**src/rtl/cajero_param.sv**
```systemverilog
// cajero_param: parametrised ATM session controller (PIN check, deposit, withdrawal, balance query, timeout)
module cajero_param #(
  parameter int N_DIGITOS = 4,
  parameter int MAX_INTENTOS = 3,
  parameter int ANCHO_MONTO = 32,
  parameter int ANCHO_BALANCE = 64,
  parameter logic [ANCHO_BALANCE-1:0] BALANCE_INICIAL = '0,
  parameter logic [ANCHO_MONTO-1:0] LIMITE_RETIRO = '0,
  parameter int TIMEOUT_CICLOS = 64
) (
  input  logic                     Clk,
  input  logic                     Reset,
  input  logic                     TARJETA_RECIBIDA,
  input  logic [4*N_DIGITOS-1:0]   PIN,
  input  logic [3:0]               DIGITO,
  input  logic                     DIGITO_STB,
  input  logic [1:0]               TIPO_TRANS,
  input  logic                     TIPO_STB,
  input  logic [ANCHO_MONTO-1:0]   MONTO,
  input  logic                     MONTO_STB,
  output logic                     BALANCE_ACTUALIZADO,
  output logic                     ENTREGAR_DINERO,
  output logic                     FONDOS_INSUFICIENTES,
  output logic                     LIMITE_EXCEDIDO,
  output logic                     PIN_INCORRECTO,
  output logic                     ADVERTENCIA,
  output logic                     BLOQUEO,
  output logic                     TIEMPO_AGOTADO,
  output logic [ANCHO_BALANCE-1:0] BALANCE,
  output logic                     BALANCE_VALIDO
);
  localparam int PW = 4*N_DIGITOS;
  localparam int DW = $clog2(N_DIGITOS+1);
  localparam int FW = $clog2(MAX_INTENTOS+1);
  localparam logic [2:0] S_ESPERA = 3'd0, S_PIN = 3'd1, S_TRANS = 3'd2, S_DEP = 3'd3,
                         S_RET = 3'd4, S_FIN = 3'd5, S_BLOQ = 3'd6;
  logic [2:0] st;
  logic [PW-1:0] pin_lat, dig_sh, nxt_pin;
  logic [DW-1:0] dig_cnt;
  logic [FW-1:0] fails, fails_inc;
  logic [31:0] tmr;
  logic d_q, t_q, m_q, d_rise, t_rise, m_rise, activo, timeout;
  logic [ANCHO_BALANCE-1:0] monto_ext;
  logic [ANCHO_BALANCE:0] suma;
  always_comb begin
    d_rise = DIGITO_STB & ~d_q;
    t_rise = TIPO_STB & ~t_q;
    m_rise = MONTO_STB & ~m_q;
    activo = st == S_PIN || st == S_TRANS || st == S_DEP || st == S_RET;
    timeout = TIMEOUT_CICLOS != 0 && tmr == 32'(TIMEOUT_CICLOS - 1);
    nxt_pin = (dig_sh << 4) | PW'(DIGITO);
    fails_inc = fails + FW'(1);
    monto_ext = ANCHO_BALANCE'(MONTO);
    suma = {1'b0, BALANCE} + (ANCHO_BALANCE+1)'(MONTO);
  end
  always_ff @(posedge Clk) begin
    if (!Reset) begin
      st <= S_ESPERA;
      pin_lat <= '0;
      dig_sh <= '0;
      dig_cnt <= '0;
      fails <= '0;
      tmr <= '0;
      d_q <= 1'b0;
      t_q <= 1'b0;
      m_q <= 1'b0;
      BALANCE_ACTUALIZADO <= 1'b0;
      ENTREGAR_DINERO <= 1'b0;
      FONDOS_INSUFICIENTES <= 1'b0;
      LIMITE_EXCEDIDO <= 1'b0;
      PIN_INCORRECTO <= 1'b0;
      ADVERTENCIA <= 1'b0;
      BLOQUEO <= 1'b0;
      TIEMPO_AGOTADO <= 1'b0;
      BALANCE <= BALANCE_INICIAL;
      BALANCE_VALIDO <= 1'b0;
    end else begin
      d_q <= DIGITO_STB;
      t_q <= TIPO_STB;
      m_q <= MONTO_STB;
      BALANCE_ACTUALIZADO <= 1'b0;
      ENTREGAR_DINERO <= 1'b0;
      FONDOS_INSUFICIENTES <= 1'b0;
      LIMITE_EXCEDIDO <= 1'b0;
      PIN_INCORRECTO <= 1'b0;
      TIEMPO_AGOTADO <= 1'b0;
      BALANCE_VALIDO <= 1'b0;
      tmr <= activo ? tmr + 32'd1 : '0;
      if (activo && !TARJETA_RECIBIDA) begin
        st <= S_ESPERA;
        tmr <= '0;
      end else if (activo && timeout) begin
        TIEMPO_AGOTADO <= 1'b1;
        st <= S_FIN;
        tmr <= '0;
      end else begin
        case (st)
          S_ESPERA: if (TARJETA_RECIBIDA) begin
            pin_lat <= PIN;
            dig_sh <= '0;
            dig_cnt <= '0;
            st <= S_PIN;
          end
          S_PIN: if (d_rise) begin
            tmr <= '0;
            if (dig_cnt == DW'(N_DIGITOS - 1)) begin
              dig_cnt <= '0;
              if (nxt_pin == pin_lat) begin
                fails <= '0;
                ADVERTENCIA <= 1'b0;
                st <= S_TRANS;
              end else begin
                fails <= fails_inc;
                PIN_INCORRECTO <= 1'b1;
                if (fails_inc == FW'(MAX_INTENTOS)) begin
                  BLOQUEO <= 1'b1;
                  ADVERTENCIA <= 1'b0;
                  st <= S_BLOQ;
                end else if (fails_inc == FW'(MAX_INTENTOS - 1)) ADVERTENCIA <= 1'b1;
              end
            end else begin
              dig_cnt <= dig_cnt + DW'(1);
              dig_sh <= nxt_pin;
            end
          end
          S_TRANS: if (t_rise && TIPO_TRANS != 2'b11) begin
            tmr <= '0;
            st <= TIPO_TRANS == 2'b00 ? S_DEP : TIPO_TRANS == 2'b01 ? S_RET : S_FIN;
            BALANCE_VALIDO <= TIPO_TRANS == 2'b10;
          end
          S_DEP: if (m_rise) begin
            tmr <= '0;
            BALANCE <= suma[ANCHO_BALANCE] ? '1 : suma[ANCHO_BALANCE-1:0];
            BALANCE_ACTUALIZADO <= 1'b1;
            st <= S_FIN;
          end
          S_RET: if (m_rise) begin
            tmr <= '0;
            st <= S_FIN;
            if (LIMITE_RETIRO != '0 && MONTO > LIMITE_RETIRO) LIMITE_EXCEDIDO <= 1'b1;
            else if (monto_ext > BALANCE) FONDOS_INSUFICIENTES <= 1'b1;
            else begin
              BALANCE <= BALANCE - monto_ext;
              BALANCE_ACTUALIZADO <= 1'b1;
              ENTREGAR_DINERO <= 1'b1;
            end
          end
          S_FIN: if (!TARJETA_RECIBIDA) st <= S_ESPERA;
          default: ;
        endcase
      end
    end
  end
endmodule

```
**config.mk**
```make
export PLATFORM = asap7
export DESIGN_NAME = cajero_param
export DESIGN_NICKNAME = d
export VERILOG_FILES = /design/src/rtl/cajero_param.sv
export SDC_FILE = /design/constraint.sdc
export NUM_CORES = 1
export LEC_CHECK = 0
export BUFFER_PORTS_ARGS = -buffer_cell BUFx4_ASAP7_75t_R
export CORE_MARGIN = 1
export CORE_UTILIZATION = 50
export CORNER = BC
export DETAILED_ROUTE_END_ITERATION = 16
export GPL_TIMING_DRIVEN = 0
export PLACE_DENSITY_LB_ADDON = 0.2
export SYNTH_ARGS = -nofsm -noshare
export SYNTH_HDL_FRONTEND = slang
export SYNTH_SLANG_ARGS = --single-unit
```
**constraint.sdc**
```tcl
# times in ps, capacitances in fF
create_clock -name Clk -period 360 [get_ports Clk]
set_input_delay 72 -clock Clk [delete_from_list [all_inputs] [get_ports Clk]]
set_output_delay 72 -clock Clk [all_outputs]
set_load 1 [all_outputs]
```
==> results of run 1 <==
placed cells by master (no fill, tap or decap), types with 18 or more instances in the layout:
cell / n
DFFHQNx1: 140
OR4x1: 45
OR2x2: 78
AND4x1: 48
BUFx4: 110
XNOR2x2: 55
OR3x1: 76
MAJx2: 41
XOR2x2: 44
AND3x1: 102
NOR2x1: 43
AND2x2: 110
BUFx2: 98
INVx1: 136
AO221x1: 18
BUFx3: 27
OR5x1: 23
OA211x2: 81
OAI21x1: 39
AOI21x1: 29
OA21x2: 146
AO21x1: 95
NAND2x1: 126
path summary, 6_finish.rpt:
kind,endpoint,slack (ps),startpoint,cells after the start
worst min register to register,BALANCE_VALIDO,39,t_q,1
worst max-delay path,BALANCE[54],6,BALANCE[0],14
worst max register to register,BALANCE[54],6,BALANCE[0],14
worst min-delay path,d_q,25,DIGITO_STB,2
layer usage:
metal	vias up	GRT usage, %	share of wire [%]
M7	-	0	0.066
M6	2	0	0.049
M5	8	4.25	4.3
M4	222	4.14	12
M3	1451	28.8	48
M2	9756	32.7	36
M1	6628	-	-
cells by family (layout without fill, tap and decap cells):
family | after synthesis | count (layout) | share of synthesized area (%)
fa+ha+maj | 43 | 43 | 2.83
other cells | 1 | 1 | 0.0214
buf+inv | 250 | 408 | 6.96
xor+xnor | 99 | 99 | 7.75
compound gates | 513 | 513 | 29.6
simple gates | 706 | 706 | 32.5
flops | 143 | 143 | 20.4
sequential cells by signal (all words and copies together) (netlist names), 2 cells and up:
name     flops
pin_lat     16
fails        2
st           3
dig_sh      12
dig_cnt      3
BALANCE     64
tmr         32
critical path, stage by stage (launching register included):
cell and delay [ps]:
DFFHQNx2 48, INVx1 12, NAND2x1 17, FAx1 21
MAJx2 28, OA211x2 27, OAI21x1 17, OAI21x1 16
NAND3x1 23, AO21x1 17, BUFx3 22, NAND2x2 15
BUFx2 27, AO21x1 23, OA211x2 22
power breakdown:
part | switching (mW) | internal, mW | total [mW]
Combinational | 1.09 | 1.02 | 2.12
Clock | 0.279 | 0.406 | 0.684
Sequential | 0.0887 | 0.751 | 0.839
area by class of cell:
class | instances | share of cell area, %
repair buffers | 126 | 5.55
well taps | 148 | 1.89
plain buffers | 114 | 3.84
tie cells | 1 | 0.0192
clock buffers | 24 | 2.20
multi-input cells | 1361 | 65.2
flip-flops and latches | 143 | 18.3
inverters | 136 | 2.60
clock inverters | 8 | 0.415
timing repair:
action,CTS,global route
endpoints found under the setup margin,68,33
pin swaps,7,11
setup buffers,12,5
gates resized for setup,9,2
stage by stage:
step	power [mW]	setup WS (ps)	util, %	setup TNS, ps
finish	3.64	5.58	56.6	0
global route	3.73	0.165	56.6	0
CTS	3.61	3.63	56.5	0
detailed placement	2.93	-91.7	54.7	-4929
global placement	2.92	-90.0	54.7	-4855
floorplan	2.58	-26.4	-	-129
==> flow_metrics.py, run 1 <==
metrics = {
    "logic_synthesis": {
        "synth_ff_type": "DFFHQNx1",
        "seq_area_frac_synth_pct": 20.4,
        "synth_top_area_share_pct": 20.4,
        "syn_nets": 1817,
        "synth.avg_cell_area_um2": 0.117,
        "ys_ff_latch": 143,
        "synth_cells": 1755,
        "synth_cell_types": 46,
        "syn_area_um2": 205,
        "yosysMostFrequentCell": "OA21x2",
        "yosys.area.top_type": "DFFHQNx1",
        "async_flop_share_pct": 0,
        "ys_warn_count": 1,
        "synth_area_leaders": "DFFHQNx1 (20%), OA21x2 (7.3%), NAND2x1 (5.4%)",
        "synth_common_cells": "OA21x2 (146), DFFHQNx1 (143), INVx1 (136), NAND2x1 (127), BUFx2 (114)",
    },
    "power": {
        "pwr_density_cell_nw_per_um2": 15900,
        "irDropWorstVdd_mv": 7.00,
        "leakage_nw": 172,
    },
    "clocking": {
        "htree_num_levels": 4,
        "cts_buffers": 17,
        "root_buffer": "BUFx4",
        "cts_hold_buf": 0,
        "clkSinkCount": 143,
        "clk_latency_ps": 66,
        "cts_tree": "done",
        "clockBufferDepth": 2,
        "clkTransAtPathRegs_ps": 13,
    },
    "grt": {
        "track_usage_pct": 14.4,
        "grt.overflow.total": 0,
        "grt_start_max_net_pins": 17,
        "grt_pass1_vias": 15700,
        "grt_pass1_wl_um": 8940,
    },
    "sta": {
        "skew_ps": 5.04,
        "max_freq_ghz": 2.82,
        "timing.final.crit_period_ps": 354,
        "relSlewSlack_pct": 78.7,
        "setup-violations-final": 0,
        "hold_viol": 0,
        "post-route-period-util_pct": 98.4,
        "worst_pin_slew_ps": 68.2,
        "grt_setup_unrepaired": "false",
        "hold_ws_ps": 24.6,
        "slew_viol_final": 0,
    },
    "cells_and_area": {
        "stdcell_count": 2061,
        "regArea_um2": 41.7,
        "n_fill_cell": 2269,
        "multiInputGateArea_um2": 149,
        "drive_gt1_share_pct": 46.5,
        "nets": 1962,
        "area_growth_pct": 11.5,
        "final_area_um2": 228,
        "num_antenna_cells": 0,
    },
    "route": {
        "dr.pass1.iters": 4,
        "drc": 0,
        "post_drt_via_cell_ratio": 8.77,
        "routed_wl_um": 6110,
        "m3_length_um": 2920,
        "drt_iter0_drc": 482,
        "drt-m2-wl_um": 2190,
        "drtAntennaViolNets": 0,
        "vias": 18100,
        "wl_per_cell_um": 2.96,
        "wl_m4_um": 724,
    },
    "floorplanning": {
        "io_pins": 133,
        "die_x_um": 22.2,
        "fp.dieH_um": 22.2,
        "dieArea_um2": 495,
        "core_region_area_um2": 404,
        "fp-row-count": 74,
        "start_util_pct": 50.8,
    },
    "placement": {
        "dp_hpwl_um": 4710,
        "globalplace.congestion": 0.700,
        "place_inst": 2012,
        "placed_cell_area_um2": 221,
        "portBuffers": 109,
    },
    "setup_path": {
        "crit_fanout": 10,
        "critPathArrivalTime_ps": 417,
        "criticalPathCategory": "reg -> reg",
        "crit_path_end_kind": "flip-flop",
        "start_kind": "flip-flop",
        "crit_required_ps": 423,
    },
    "flow_run": {
        "drv_cap": 0,
    },
    "worst_hold_path": {
        "hp-class": "in -> reg",
    },
    "status": {
        "outcome": "finished, final reports clean",
    },
}
No activity file was read; power rests on OpenSTA's default activity.
==> inputs of run 2 (changes only) <==
Settings changed: BUFFER_PORTS_ARGS -buffer_cell BUFx4_ASAP7_75t_R to -buffer_cell BUFx2_ASAP7_75t_R.
==> run 2 against run 1 <==
Against the previous run: register-to-register slack got worse by 4 ps; routed wire length up 0.38%; sequential power is essentially flat; die area did not move; critical path depth fell by 1; maximum frequency down 1.0%; utilization shrank 0.41 points; non-clock buffer count is 4 higher; flip-flop and latch count unchanged; worst setup slack lost 3.6 ps; highest routed layer is now M6.
==> flow_metrics.py, run 2 (same netlist as run 1, synthesis figures left out) <==
metrics = {
    "status": {
        "outcome": "finished, final reports clean",
    },
    "clocking": {
        "clk_latency_ps": 71,
        "cts_hold_buf": 0,
        "cts_buffers": 17,
        "cts_tree": "done",
        "clkSinkCount": 143,
        "root_buffer": "BUFx4",
        "clockBufferDepth": 2,
        "clkTransAtPathRegs_ps": 14,
        "htree_num_levels": 4,
    },
    "power": {
        "irDropWorstVdd_mv": 8.22,
        "finalPower_mw": 3.59,
        "leakage_nw": 169,
        "pwr_density_cell_nw_per_um2": 15800,
    },
    "setup_path": {
        "crit_fanout": 10,
        "start_kind": "flip-flop",
        "reg2regPathDepth": 13,
        "critPathArrivalTime_ps": 413,
        "crit_required_ps": 415,
        "startpoint": "BALANCE[0]",
        "crit_path_end_kind": "flip-flop",
        "criticalPathCategory": "reg -> reg",
        "crit_path_end": "BALANCE[37]",
        "r2r-end": "BALANCE[37]",
        "r2r_slack_ps": 2,
        "r2r_start": "BALANCE[0]",
    },
    "grt": {
        "use_m2_pct": 32.8,
        "grt.overflow.total": 0,
        "use_m3_pct": 29.5,
        "busiest_layer": "M2",
        "grt.m4_usage_pct": 3.77,
        "grt_pass1_wl_um": 8920,
        "grt_start_max_net_pins": 17,
        "grt_pass1_vias": 15500,
        "track_usage_pct": 14.3,
    },
    "cells_and_area": {
        "utilization_pct": 56.2,
        "reg.largest.list": "BALANCE: 64 flops, tmr: 32 flops, pin_lat: 16 flops",
        "layout_common_cells": "BUFx2 (206), OA21x2 (146), DFFHQNx1 (138), INVx1 (136), NAND2x1 (126)",
        "largest_register_ffs": 64,
        "drive_gt1_share_pct": 46.6,
        "largest-register": "BALANCE",
        "area_growth_pct": 10.7,
        "stdcell_count": 2065,
        "final_common_cell": "BUFx2",
        "num_antenna_cells": 0,
        "nets": 1966,
        "n_fill_cell": 2210,
    },
    "floorplanning": {
        "io_pins": 133,
        "core_region_area_um2": 404,
        "fp-row-count": 74,
        "dieArea_um2": 495,
        "fp.dieH_um": 22.2,
        "die_x_um": 22.2,
        "start_util_pct": 50.8,
    },
    "route": {
        "wl_per_cell_um": 2.97,
        "drc": 0,
        "drt-m2-wl_um": 2200,
        "drtAntennaViolNets": 0,
        "vias": 18200,
        "routed_wl_um": 6130,
        "dr.pass1.iters": 4,
        "drt_iter0_drc": 541,
        "wl_m4_um": 733,
        "m3_length_um": 2990,
        "post_drt_via_cell_ratio": 8.80,
    },
    "sta": {
        "worst_pin_slew_ps": 65.7,
        "skew_ps": 10.8,
        "hold_viol": 0,
        "post-route-period-util_pct": 99.5,
        "grt_setup_unrepaired": "true",
        "timing.final.crit_period_ps": 358,
        "relSlewSlack_pct": 79.5,
        "setup-violations-final": 0,
        "max_freq_ghz": 2.79,
        "slew_viol_final": 0,
    },
    "placement": {
        "portBuffers": 109,
        "globalplace.congestion": 0.700,
        "place_inst": 2012,
        "dp_hpwl_um": 4720,
    },
    "flow_run": {
        "drv_cap": 0,
    },
    "worst_hold_path": {
        "hp-class": "in -> reg",
    },
}
## run 2: changes by cell type in the layout (fill, tap and decap cells not counted), moves of 3 or more
cell | previous run | this run
BUFx2 | 98 | 206
BUFx3 | 27 | 31
BUFx4 | 110 | 1
CKINVDCx6p67 | 0 | 4
INVx3 | 4 | 1
## run 2: area by class of cell
class,instances,area [µm²],area share [%]
plain buffers,114,8.82,3.89
clock buffers,19,3.92,1.73
clock inverters,13,3.21,1.41
inverters,136,5.95,2.62
multi-input cells,1361,149,65.7
flip-flops and latches,143,41.8,18.4
well taps,148,4.32,1.90
tie cells,1,0.0437,0.0193
repair buffers,130,9.78,4.31
## run 2: how the worst min path moves through the flow
stage | from | end | slack (ps) | depth (start not counted)
6_report | DIGITO_STB | d_q | 16 | 2
5_1_grt | DIGITO_STB | d_q | 11 | 2
4_1_cts | DIGITO_STB | d_q | 15 | 2
3_5_place_dp | t_q | BALANCE_VALIDO | 38 | 1
3_3_place_gp | t_q | BALANCE_VALIDO | 38 | 1
2_1_floorplan | t_q | BALANCE_VALIDO | 38 | 1
## run 2: critical path, stage by stage, from the launching register on
cell and delay (ps):
DFFHQNx2 49, AND2x4 20, FAx1 15, INVx1 14, MAJx2 26, MAJx2 25
OAI21x1 13, AO21x2 22, AOI221x1 23, BUFx3 23, AO21x1 32, BUFx2 38
AOI21x1 15, OA211x2 21
## run 2: repair_timing
item	in CTS	in global routing
setup endpoints to repair	69	34
resized for setup	8	6
setup buffers	11	10
pin swaps	5	13
## run 2: metrics by stage
| step | hold WS (ps) | area, µm² | TNS, ps | setup slack, ps |
|---|---|---|---|---|
| after floorplan | 37.5 | 205 | -129 | -26.4 |
| after global placement | 38.2 | 217 | -4724 | -87.9 |
| after detailed placement | 38.4 | 217 | -4742 | -88.5 |
| after CTS | 14.7 | 226 | 0 | 0.746 |
| after global routing | 11.2 | 227 | -10.7 | -2.94 |
| final | 16.3 | 227 | 0 | 1.94 |
## run 2: layer usage
metal,share of wire (%),up-vias
M4,12,201
M6,0.065,0
M2,36,9848
M5,3.2,6
M3,49,1481
M7,0,-
M1,-,6636
## run 2: where the power goes
group / leakage (nW) / internal, mW / switching (mW)
Sequential: 23.7 / 0.750 / 0.0874
Combinational: 140 / 0.989 / 1.09
Clock: 5.10 / 0.344 / 0.324
==> inputs of run 3 (changes only) <==
Settings changed: CORE_MARGIN 1 to 0.75.
==> run 3 against run 2 <==
Against the previous run: critical endpoint is now BALANCE[43]; routed wire length fell by 0.46%; clock skew fell by 4.3 ps; sequential share of layout area increased by 0.079 points; die area is 4.4% lower; largest cell class unchanged.
==> flow_metrics.py, run 3 (same netlist as run 1, synthesis figures left out) <==
metrics = {
    "route": {
        "wl_per_cell_um": 2.96,
        "drtAntennaViolNets": 0,
        "dr.pass1.iters": 4,
        "drc": 0,
        "drt_iter0_drc": 480,
        "routed_wl_um": 6100,
        "vias": 18100,
        "post_drt_via_cell_ratio": 8.79,
    },
    "clocking": {
        "clkSinkCount": 143,
        "root_buffer": "BUFx4",
        "clk_latency_ps": 69,
        "cts_buffers": 17,
        "cts_hold_buf": 0,
        "clkTransAtPathRegs_ps": 13,
        "cts_tree": "done",
        "clockBufferDepth": 2,
        "htree_num_levels": 4,
    },
    "worst_hold_path": {
        "min_to": "d_q",
        "hold_depth": 2,
        "hp-class": "in -> reg",
        "min_from": "DIGITO_STB",
    },
    "cells_and_area": {
        "largest-register": "BALANCE",
        "num_antenna_cells": 0,
        "largest_register_ffs": 64,
        "drive_gt1_share_pct": 46.5,
        "final_common_cell": "BUFx2",
        "regArea_um2": 41.8,
        "n_fill_cell": 2311,
        "nets": 1961,
        "reg.largest.list": "BALANCE: 64 flops, tmr: 32 flops, pin_lat: 16 flops",
        "multiInputGateArea_um2": 149,
        "layout_common_cells": "BUFx2 (205), OA21x2 (146), DFFHQNx1 (139), INVx1 (136), NAND2x1 (126)",
        "area_growth_pct": 10.2,
    },
    "floorplanning": {
        "die_x_um": 21.7,
        "fp-row-count": 74,
        "io_pins": 133,
        "dieArea_um2": 473,
        "core_region_area_um2": 404,
        "start_util_pct": 50.8,
        "fp.dieH_um": 21.7,
    },
    "setup_path": {
        "cp_common_cell": "BUFx3",
        "crit_required_ps": 417,
        "r2r_slack_ps": 5,
        "r2r-end": "BALANCE[43]",
        "crit_chain": "OR4x1, OR3x1, OR2x2, NOR2x1, AND2x2, AOI22x1, AO21x1, BUFx3, NAND2x2, BUFx3, BUFx3, OA21x2",
        "cpPeakStageDelay_ps": 55,
        "r2r_start": "BALANCE[40]",
        "crit_path_end_kind": "flip-flop",
        "criticalPathCategory": "reg -> reg",
        "start_kind": "flip-flop",
        "reg2regPathDepth": 12,
        "crit_slowest_cell": "DFFHQNx2",
        "critPathArrivalTime_ps": 412,
        "crit_fanout": 10,
    },
    "grt": {
        "track_usage_pct": 15.0,
        "grt_pass1_wl_um": 8880,
        "grt.overflow.total": 0,
        "grt_pass1_vias": 15900,
        "grt_start_max_net_pins": 17,
    },
    "sta": {
        "hold_ws_ps": 18.2,
        "worst_pin_slew_ps": 64.3,
        "timing.final.crit_period_ps": 355,
        "relSlewSlack_pct": 79.9,
        "skew_ps": 6.53,
        "max_freq_ghz": 2.82,
        "post-route-period-util_pct": 98.6,
        "slew_viol_final": 0,
        "setup-violations-final": 0,
        "hold_viol": 0,
    },
    "status": {
        "outcome": "finished, final reports clean",
    },
    "power": {
        "irDropWorstVdd_mv": 6.61,
        "leakage_nw": 168,
        "finalPower_mw": 3.63,
        "pwr_density_cell_nw_per_um2": 16100,
    },
    "placement": {
        "portBuffers": 109,
        "globalplace.congestion": 0.687,
        "dp_hpwl_um": 4700,
    },
    "flow_run": {
        "drv_cap": 0,
    },
}
==> run 3: changes by cell type in the layout (fill, tap and decap cells not counted), sizes merged <==
cell     before  now
BUF         263  262
CKINVDC       8    3
INV         141  142
==> run 3: worst max-delay path by stage <==
stage | from | end | cells past startpoint
global placement | MONTO[0] | BALANCE[54] | 14
CTS | BALANCE[0] | BALANCE[13] | 14
floorplan | tmr[0] | tmr[31] | 10
detailed placement | MONTO[0] | BALANCE[54] | 14
finish | BALANCE[40] | BALANCE[43] | 12
global route | tmr[2] | tmr[31] | 10
==> run 3: what timing repair did <==
| item | CTS | global route |
|---|---|---|
| setup buffers | 11 | 5 |
| cloned | 0 | 0 |
| resized for setup | 9 | 7 |
| pin swaps | 8 | 7 |
| setup endpoints to repair | 69 | 23 |
| endpoints found under the hold margin | 0 | 0 |
==> run 3: where the power goes <==
| part | switching (mW) | leakage (nW) | internal (mW) |
|---|---|---|---|
| Combinational | 1.10 | 139 | 0.988 |
| Clock | 0.297 | 5.49 | 0.405 |
| Sequential | 0.0880 | 23.7 | 0.750 |
==> run 3: stage by stage <==
step / utilization [%] / setup WS, ps / area (µm²) / setup TNS, ps / std cells
floorplan: - / -26.4 / 205 / -129 / 1755
global placement: 53.9 / -88.1 / 217 / -4747 / 2012
detailed placement: 53.9 / -88.6 / 217 / -4760 / 2012
CTS: 55.8 / 1.44 / 225 / 0 / 2055
global route: 55.9 / -0.299 / 226 / -0.299 / 2060
finish: 55.9 / 5.06 / 226 / 0 / 2060
==> run 3: per-layer routing <==
layer  wire length (µm)  global-route usage (%)  vias up
M1                    -                       -     6626
M2                 2150                    33.2     9764
M3                 2980                    31.2     1464
M4                  703                    4.28      244
M5                  255                    4.21       12
M6                   10                       0        2
M7                    0                       0        -
==> run 3: layout make-up <==
type / instances / share of cell area, %
repair buffers: 125 / 4.14
well taps: 148 / 1.91
tie cells: 1 / 0.0194
flip-flops and latches: 143 / 18.5
clock buffers: 23 / 2.17
inverters: 136 / 2.64
clock inverters: 9 / 0.704
multi-input cells: 1361 / 66.0
plain buffers: 114 / 3.92
==> run 3: worst max-delay path, delay by kind of cell, from the launching register on <==
family	cells	cell delay, ps
and+or+nand+nor	6	152
buffers and inverters	3	75
AOI/OAI and AO/OA	3	55
DFF	1	55
